<file path="src/rtl/encoder_code_capture.sv">
// rtl/encoder_code_capture.sv - qualifies stable priority-encoder codes into a small valid/ready FIFO
module encoder_code_capture #(
  parameter int STABLE_CYCLES = 4,
  parameter int FIFO_DEPTH    = 4
) (
  input  logic                          clk,
  input  logic                          rst_n,
  input  logic                          en,
  input  logic [4:0]                    enc_z_n,
  input  logic                          enc_gs_n,
  input  logic                          code_ready,
  output logic                          code_valid,
  output logic [4:0]                    code,
  output logic [$clog2(FIFO_DEPTH):0]   fifo_count,
  output logic                          overflow
);

  localparam int AW = $clog2(FIFO_DEPTH);
  localparam int CW = AW + 1;
  localparam int NW = $clog2(STABLE_CYCLES + 1);
  localparam logic [NW-1:0] CNT_MAX = NW'(STABLE_CYCLES);
  localparam logic [NW-1:0] CNT_ONE = NW'(1);
  localparam logic [CW-1:0] FULL_CNT = CW'(FIFO_DEPTH);

  typedef enum logic [1:0] {IDLE, SETTLE, HELD} state_t;

  logic [4:0]    z_q;
  logic          gs_q;
  logic [4:0]    idx;
  state_t        state, state_n;
  logic [NW-1:0] cnt, cnt_n;
  logic [4:0]    cur_idx, cur_n;
  logic          push;
  logic [4:0]    push_data;
  logic          restart;

  logic [4:0]    mem [FIFO_DEPTH];
  logic [AW-1:0] wr_ptr, rd_ptr;
  logic [CW-1:0] count;
  logic          full, pop, wr_en;

  assign idx = ~z_q;

  always_ff @(posedge clk) begin
    if (!rst_n) begin
      z_q  <= 5'h1f;
      gs_q <= 1'b1;
    end else begin
      z_q  <= enc_z_n;
      gs_q <= enc_gs_n;
    end
  end

  always_ff @(posedge clk) begin
    if (!rst_n) begin
      state   <= IDLE;
      cnt     <= '0;
      cur_idx <= 5'd0;
    end else begin
      state   <= state_n;
      cnt     <= cnt_n;
      cur_idx <= cur_n;
    end
  end

  // restart = a new index starts its qualification window (count 1 already)
  always_comb begin
    state_n   = state;
    cnt_n     = cnt;
    cur_n     = cur_idx;
    push      = 1'b0;
    push_data = cur_idx;
    restart   = 1'b0;
    if (!en) begin
      state_n = IDLE;
      cnt_n   = '0;
    end else begin
      case (state)
        IDLE: begin
          if (!gs_q) restart = 1'b1;
        end
        SETTLE: begin
          if (gs_q) begin
            state_n = IDLE;
            cnt_n   = '0;
          end else if (idx != cur_idx) begin
            restart = 1'b1;
          end else if ((cnt + CNT_ONE) == CNT_MAX) begin
            push    = 1'b1;
            state_n = HELD;
            cnt_n   = CNT_MAX;
          end else begin
            cnt_n = cnt + CNT_ONE;
          end
        end
        HELD: begin
          if (gs_q) begin
            state_n = IDLE;
            cnt_n   = '0;
          end else if (idx != cur_idx) begin
            restart = 1'b1;
          end
        end
        default: begin
          state_n = IDLE;
          cnt_n   = '0;
        end
      endcase
      if (restart) begin
        cur_n = idx;
        cnt_n = CNT_ONE;
        if (STABLE_CYCLES == 1) begin
          push      = 1'b1;
          push_data = idx;
          state_n   = HELD;
        end else begin
          state_n = SETTLE;
        end
      end
    end
  end

  assign full       = (count == FULL_CNT);
  assign code_valid = (count != '0);
  assign pop        = code_valid & code_ready;
  assign wr_en      = push & (~full | pop);
  assign fifo_count = count;

  always_ff @(posedge clk) begin
    if (wr_en) mem[wr_ptr] <= push_data;
  end

  // code is a register so it can hold the last head after the FIFO drains
  always_ff @(posedge clk) begin
    if (!rst_n) begin
      wr_ptr   <= '0;
      rd_ptr   <= '0;
      count    <= '0;
      code     <= 5'd0;
      overflow <= 1'b0;
    end else begin
      if (wr_en) wr_ptr <= wr_ptr + AW'(1);
      if (pop) rd_ptr <= rd_ptr + AW'(1);
      if (push && full && !pop) overflow <= 1'b1;
      case ({wr_en, pop})
        2'b10:   count <= count + CW'(1);
        2'b01:   count <= count - CW'(1);
        default: count <= count;
      endcase
      if (pop) begin
        if (count > CW'(1)) code <= mem[rd_ptr + AW'(1)];
        else if (wr_en) code <= push_data;
      end else if (wr_en && count == '0) begin
        code <= push_data;
      end
    end
  end

endmodule
</file>
<file path="config.mk">
export PLATFORM = asap7
export DESIGN_NAME = encoder_code_capture
export DESIGN_NICKNAME = d
export VERILOG_FILES = /design/src/rtl/encoder_code_capture.sv
export SDC_FILE = /design/constraint.sdc
export NUM_CORES = 1
export LEC_CHECK = 0
export BUFFER_PORTS_ARGS = -buffer_cell BUFx2_ASAP7_75t_R
export CAP_MARGIN = 20
export CORE_UTILIZATION = 65
export CORNER = BC
export CTS_BUF_LIST = BUFx4_ASAP7_75t_R BUFx8_ASAP7_75t_R
export CTS_CLUSTER_SIZE = 8
export DETAILED_ROUTE_END_ITERATION = 12
export PLACE_DENSITY_LB_ADDON = 0.2
export SYNTH_ARGS = -nofsm -noshare
export SYNTH_HDL_FRONTEND = slang
export SYNTH_SLANG_ARGS = --single-unit
</file>
<file path="constraint.sdc">
# times in ps, capacitances in fF
create_clock -name clk -period 570 [get_ports clk]
set_input_delay 57 -clock clk [delete_from_list [all_inputs] [get_ports clk]]
set_output_delay 57 -clock clk [all_outputs]
set_load 2 [all_outputs]
</file>
Word-level counts from Yosys, hierarchy flattened. Memories as Yosys holds them, arrays and structs flattened. Index checks and enable logic that the tools add are counted.

Flip-flop bits (word level): 29. Bits in writable memories: 20. Input port bits: 10. Output and inout bits: 10. Word-level logic and storage cells: 89. Memories kept: 1.

Memory list: mem (words 4, bits a word 5, rd ports 1, clocked after memory_dff 0, write ports 1, line 37) `logic [4:0] mem [FIFO_DEPTH];`.

Add/sub/neg operators: 5. Order comparisons: 1. Equal/unequal tests: 15. Muxes and demuxes: 29. Bitwise logic cells: 8. Reduce and logical (&&, ||, !) cells: 18.

Operator list (number): two-way mux 5 bit (4); two-way mux 1 bit (13); two-way mux 3 bit (4); != test 3 bit, second input constant (3); case mux 3 bit (3 select lines) (1); two-way mux 2 bit (4); != test 4 bit, second input constant (2); AND reduction 4 bit (2); adder 3 x 1 -> 3 bit, second input constant (2); equality test 3 bit, second input constant (2); case mux 2 bit (3 select lines) (1); case mux 3 bit (2 select lines) (1); AND reduction 2 bit (3); AND reduction 3 bit (2); != test 5 bit (1); inverter 5 bit (1); adder 2 x 1 -> 2 bit, second input constant (2); equality test 2 x 1 -> 1 bit, second input constant (2); equality test 2 bit, second input constant (2); != test 2 bit, second input constant (2); inverter 1 bit (4); nonzero test 2 bit (2); greater-than comparator 3 x 1 -> 1 bit, second input constant (1); logical AND 1 bit (3); other kinds (11) (12).

Logic depth before layout (Yosys ltp). Gate-level depths: netlist of the first run.

Word-level depth: 11. Gate-level depth with buffers: 8. Depth with buffers taken out: 5.

Worst setup path before layout of the first run. OpenSTA, ideal clock, no wires.

Kind: flip-flop to flip-flop. Start point: register cur_idx[4]. End point: register code[0]. Library setup time: 15.1 ps. Arrival time: 197.6 ps. Setup slack: 357.4 ps. Stages on the path, launching flop included: 9. Period minus slack after synthesis: 212.6 ps. Path through: DFFHQNx1 BUFx3 XOR2x2 AND4x1 BUFx3 AO32x1 BUFx4f AND4x1 OA21x2.

Cells in the longest elaborated chain, start to end: 9. Elaborated cells on any way between the ends: 10. Classes of those cells: eq/ne (2); mux (4); bitwise (1); reduce/logical (3).

RTL lines: from (decl) (line 32) `logic [4:0] cur_idx, cur_n;`; from (signal assigned) (line 62) `cur_idx <= cur_n;`; != test 5 bit * (line 86) `end else if (idx != cur_idx) begin`; two-way mux 1 bit * (line 86); two-way mux 1 bit * (line 83) `if (gs_q) begin`; two-way mux 1 bit * (line 78) `case (state)`; two-way mux 1 bit * (line 74) `if (!en) begin`; AND 1 bit * (line 126) `assign wr_en = push & (~full | pop);`; logical AND 1 bit (line 153) `end else if (wr_en && count == '0) begin`; nonzero test 2 bit (no line); AND reduction 2 bit (no line) *; to (signal assigned) (line 151) `if (count > CW'(1)) code <= mem[rd_ptr + AW'(1)];`; to (signal assigned) (line 152) `else if (wr_en) code <= push_data;`; to (signal assigned) (line 154) `code <= push_data;`; to (decl) (line 13) `output logic [4:0] code,`.

Every way passes the cells marked *; elsewhere a longest branch is shown, timed or not. A chain may end at the register's enable or synchronous reset.

Worst setup path after layout of the first run.
Start point: register cur_idx[4]. End point: register code[4].

Cells in the longest elaborated chain, start to end: 9. Elaborated cells on any way between the ends: 14. Classes of those cells: eq/ne (2); mux (8); bitwise (1); reduce/logical (3).

RTL lines (line): != test 5 bit (86); two-way mux 1 bit (86); two-way mux 1 bit (83); two-way mux 1 bit (78); two-way mux 1 bit (74); AND 1 bit (126); logical AND 1 bit (153); nonzero test 2 bit (no line); AND reduction 2 bit (no line).

Several ways; a longest one is shown, not always the timed one. The select of a mux whose other input is x is not followed.

==> flow_summary.ini, run 1 <==
[worst_setup_path]
cp-start-kind = flop
cp.required_ps = 607
worstReg2RegStart = cur_idx[4]
critPathCaptureType = flop
r2r_cells = 5
crit_type = reg -> reg
path_max_fanout = 10
timing.rr.end = code[4]
crit_arrival_ps = 295
reg2reg_slack_ps = 312
cp_cell_sequence = XOR2x2 > AND4x1 > AO32x1 > AND4x1 > OA21x2
slowest_delay_ps = 67
cpMostUsedCell = AND4x1
crit_path_top_delay_cell = DFFHQNx1

[sta]
finalSetupViolations = 0
holdWs_ps = 23.4
finalCriticalPeriod_ps = 258
rsz0062_at_grt = false
report.final.slew_viol_count = 0
fin_skew_ps = 4.01
fin_setup_tns_ps = 0
finalHoldViolations = 0
tightest_slew_ps = 136
fin_crit_sh_pct = 45.2
fmax_mhz = 3880
slew_headroom_pct = 57.6

[synth]
ys_ff_latch = 49
ys.flop_type = DFFHQNx1
synth_warnings = 1
synth_nets = 319
ys_types = 35
syn_area_um2 = 39.6
avgSynthCellArea_um2 = 0.128
synth_top_area_share_pct = 36.1
synth_common_cells = DFFHQNx1 (49), INVx1 (34), NAND2x1 (31)
ys_seq_area_share_pct = 36.1
synth_area_leaders = DFFHQNx1 (36%), NAND2x1 (6.9%), AOI21x1 (6.5%)
yosysMostFrequentCell = DFFHQNx1
synthCells = 309
ys_async_sr_fraction_pct = 0
synth_top_area_cell = DFFHQNx1

[cells_and_area]
nNetsFinal = 325
synthToLayoutAreaGrowth_pct = 6.52
drive_above_1_share_pct = 33.2
num_antenna_cells = 0

[place]
gp_congestion = 0.570
hpwl_um = 484
port_buffers = 19

[clock_tree]
cts_resized = 0
cts.sinks = 49
cts_setup_buffers = 0
postCtsHoldBufs = 0
cts.clk_slew.worst_paths_ps = 24
clock-root-buffer = BUFx4
clk_path_buf_depth = 2
cts_tree = built
cts_inserted_buffers = 5
htreeDepth = 2
worstSkewPairLatency_ps = 45

[routing]
wl_m4_um = 57
wl_per_cell_um = 1.71
num_vias = 2679
wl_m2_um = 241
drtIter0Drc = 68
avgViaCountPerCell = 7.20
first_pass_iters = 4
wl_um = 637
postRouteAntennaNets = 0
drc = 0
wl_m3_um = 324

[floorplanning]
rows = 28
core-area_um2 = 58.8
die_area_um2 = 96.1
die_w_um = 9.80
die_h_um = 9.80
ios = 20
start_util_pct = 67.3

[power_and_ir_drop]
ir_worst_vdd_mv = 2.07
power.density_mw_per_mm2 = 7060
leakage_nw = 26.8

[grt]
grt_pass1_vias = 2381
grt_usage_pct = 8.36
grt_max_degree = 23
grt_pass1_wl_mm = 1.06
grt.overflow.total = 0

[min_path]
worstHoldStart = enc_z_n[2]
hold_end = z_q[2]
hold_path.class = in -> reg
hold_depth = 2

[job]
cap_violations = 0

[run_status]
status = completed
==> routing by layer <==
layer	GRT usage [%]	share of wire, %	up-vias
M3	17.1	51	147
M5	2.01	2.0	0
M2	19.1	38	1439
M6	0	0	0
M1	-	-	1076
M7	0	0	-
M4	2.14	8.9	17
==> through the flow <==
step                instances  setup slack, ps  area [um2]  utilization, %  power (W)
floorplan                 309              357        39.6               -   0.000220
global placement          364              315        40.9            69.5   0.000225
detailed placement        364              313        40.9            69.5   0.000226
CTS                       372              314        42.2            71.7   0.000298
global route              372              307        42.2            71.7   0.000305
finish                    372              312        42.2            71.7   0.000298
==> worst max-delay path: cells and delay by family, from the launching register on <==
family | cells | cell delay [ps]
XOR/XNOR | 1 | 36
flip-flops | 1 | 67
AND/OR/NAND/NOR | 2 | 76
AO/OA/AOI/OAI | 2 | 65
==> kinds of logic after synthesis <==
kind of cell    Yosys count  synth area share (%)
xor+xnor                  7                  2.87
fa+ha+maj                 1                 0.332
flops                    49                  36.1
compound gates           73                  22.9
buf+inv                  54                  8.11
simple gates            125                  29.7
==> layout make-up <==
class / count / area [um2]
Clock buffer: 5 / 0.510
Clock inverter: 3 / 0.773
Fill cell: 308 / 16.6
Inverter: 34 / 1.49
Multi-Input combinational cell: 206 / 22.1
Sequential cell: 49 / 14.3
Tap cell: 56 / 1.63
Timing Repair Buffer: 19 / 1.39
==> how the worst max path moves through the flow <==
stage	startpoint	endpoint	slack [ps]
5_1_grt	cur_idx[4]	code[0]	307
3_3_place_gp	cur_idx[4]	code[4]	315
4_1_cts	cur_idx[4]	code[4]	314
6_report	cur_idx[4]	code[4]	312
3_5_place_dp	cur_idx[3]	code[4]	313
2_1_floorplan	cur_idx[4]	code[0]	357
==> power breakdown <==
group | switching [W] | leakage [nW] | total (W) | internal (W)
combinational | 0.0000329 | 18.9 | 0.0000625 | 0.0000295
sequential | 0.0000196 | 7.19 | 0.000158 | 0.000138
clock | 0.0000502 | 0.672 | 0.0000770 | 0.0000268
==> flip-flops by register name, summed over array words and instances, names as in the netlist <==
register / flops
rd_ptr: 2
code: 5
fifo_count: 3
state: 2
cur_idx: 5
z_q: 5
gs_q: 1
cnt: 3
overflow: 1
wr_ptr: 2
mem: 20
==> layout by cell type (no fill, tap or decap), types with 8 or more instances in the layout <==
master,instances
AND4x1,11
OR2x2,13
NAND2x1,31
AOI21x1,22
AND2x2,27
AO21x1,8
AND3x1,12
OA211x2,13
INVx1,34
AOI221x1,8
DFFHQNx1,49
OA21x2,13
BUFx2,19
(Power assumes the default switching activity.)
==> run 2, diff against run 1 <==
--- a/config.mk
+++ b/config.mk
@@ -7,7 +7,7 @@
 export LEC_CHECK = 0
 export BUFFER_PORTS_ARGS = -buffer_cell BUFx2_ASAP7_75t_R
 export CAP_MARGIN = 20
-export CORE_UTILIZATION = 65
+export CORE_UTILIZATION = 62
 export CORNER = BC
 export CTS_BUF_LIST = BUFx4_ASAP7_75t_R BUFx8_ASAP7_75t_R
 export CTS_CLUSTER_SIZE = 8
==> constraint.sdc (replaced) <==
# times in ps, capacitances in fF
create_clock -name clk -period 260 [get_ports clk]
set_input_delay 26 -clock clk [delete_from_list [all_inputs] [get_ports clk]]
set_output_delay 26 -clock clk [all_outputs]
set_load 2 [all_outputs]
==> run 2 against run 1 <==
Compared with the run above: critical path depth grew 1; wire length grew 2.5%; clock-buffer cell count grew 1; sequential share of layout area shrank 0.53 points; sequential cell count is the same; largest cell class unchanged; highest routed layer unchanged.
==> flow_summary.ini, run 2 (same netlist as run 1, synthesis figures left out) <==
[job]
cap_violations = 0

[sta]
finalSetupViolations = 0
slew_headroom_pct = 75.6
tightest_slew_ps = 78.0
finalCriticalPeriod_ps = 224
fin_setup_tns_ps = 0
worst_slack_ps = 35.9
fmax_mhz = 4460
fin_skew_ps = 4.15
fin_crit_sh_pct = 86.2
finalHoldViolations = 0
report.final.slew_viol_count = 0
rsz0062_at_grt = false

[cells_and_area]
instances_no_fill = 387
nNetsFinal = 338
drive_above_1_share_pct = 35.9
synthToLayoutAreaGrowth_pct = 8.22
largest_reg_flops = 20
num_antenna_cells = 0
final_cell_mix = DFFHQNx1 (49), INVx1 (34), NAND2x1 (31), AND2x2 (27), BUFx2 (25)
top_register = mem
final_common_cell = DFFHQNx1

[clock_tree]
cts_tree = built
cts.clk_slew.worst_paths_ps = 22
clk_path_buf_depth = 2
cts_inserted_buffers = 5
cts.sinks = 49
clock-root-buffer = BUFx4
cts_resized = 0
cts_setup_buffers = 0
htreeDepth = 2
postCtsHoldBufs = 6
worstSkewPairLatency_ps = 44

[routing]
wl_m3_um = 342
wl_m2_um = 252
first_pass_iters = 2
drtIter0Drc = 34
avgViaCountPerCell = 6.95
num_vias = 2688
postRouteAntennaNets = 0
drc = 0
top_layer = M5
wl_um = 653
wl_m4_um = 48
wl_per_cell_um = 1.69

[floorplanning]
ios = 20
die_h_um = 9.99
rows = 29
start_util_pct = 63.7
die_w_um = 9.99
core-area_um2 = 62.2
die_area_um2 = 99.8

[place]
port_buffers = 19
place_ws_ps = 37.4
hpwl_um = 496
dp.cells = 373
gp_congestion = 0.539

[grt]
grt_usage_pct = 8.43
grt_pass1_wl_mm = 1.10
grt_pass1_vias = 2565
grt.overflow.total = 0
grt_max_degree = 23

[min_path]
hold_end = z_q[2]
hold_depth = 3
hold_path.class = in -> reg
worstHoldStart = enc_z_n[2]

[worst_setup_path]
critPathCaptureType = flop
path_max_fanout = 10
cp-start-kind = flop
crit_type = reg -> reg
r2r_cells = 6
worstReg2RegStart = gs_q
reg2reg_slack_ps = 36
timing.rr.end = code[3]
cp.required_ps = 304
crit_arrival_ps = 268

[power_and_ir_drop]
sw_frac_of_total_pct = 32.4
pwr-share-seq_pct = 48.8
switchingPower_w = 0.000213
ir_worst_vdd_mv = 4.03
power.density_mw_per_mm2 = 15300
power.internal_w = 0.000444
leakage_nw = 27.8
pwr-share-comb_pct = 26.4
power.share.clock_pct = 24.8

[run_status]
status = completed
[run 2: cell types whose count changed in the layout (fill, tap and decap cells not counted), sizes merged]
cell / change
CKINVDC: -2
INV: +1
BUF: +14
[run 2: through the flow]
stage	util (%)	hold WS, ps	power [W]	cell area, um2
2_1_floorplan	-	30.6	0.000483	39.6
6_report	68.9	5.06	0.000657	42.8
3_5_place_dp	66.8	42.1	0.000503	41.5
4_1_cts	68.9	5.31	0.000660	42.8
5_1_grt	68.9	4.90	0.000675	42.8
3_3_place_gp	66.8	42.0	0.000502	41.5
[run 2: area by class of cell]
class / instances / area, um2
inverter: 34 / 1.49
fill: 331 / 19.3
timing repair buffer: 32 / 2.43
clock inverter: 2 / 0.160
multi-input combinational: 206 / 22.1
sequential: 49 / 14.3
clock buffer: 6 / 0.685
tap: 58 / 1.69
[run 2: critical path, cell delays in order (launching register included)]
cell and delay (ps):
DFFHQNx1 62, AND2x2 31, AND5x1 42, AO32x1 35, BUFx3 24, AOI21x1 10
OA21x2 18
[run 2: worst max-delay path by stage]
stage          depth (start not counted)  startpoint  slack (ps)       to
6_report                               6        gs_q          36  code[3]
5_1_grt                                6        gs_q          31  code[4]
4_1_cts                                6        gs_q          39  code[3]
3_5_place_dp                           6        gs_q          37  code[3]
3_3_place_gp                           6        gs_q          40  code[4]
2_1_floorplan                          8  cur_idx[4]          47  code[0]
[run 2: power groups by stage]
| stage | logic [W] | registers (W) | clock network, W |
|---|---|---|---|
| finish | 0.000173 | 0.000321 | 0.000163 |
| global route | 0.000181 | 0.000322 | 0.000172 |
| CTS | 0.000173 | 0.000321 | 0.000166 |
| detailed placement | 0.000170 | 0.000332 | 0 |
| global placement | 0.000170 | 0.000332 | 0 |
| floorplan | 0.000153 | 0.000329 | 0 |
[run 2: per-layer routing]
metal	up-vias	GRT usage [%]
M7	-	0
M6	0	0
M5	0	1.63
M4	14	2.10
M3	115	18.8
M2	1457	17.9
M1	1102	-
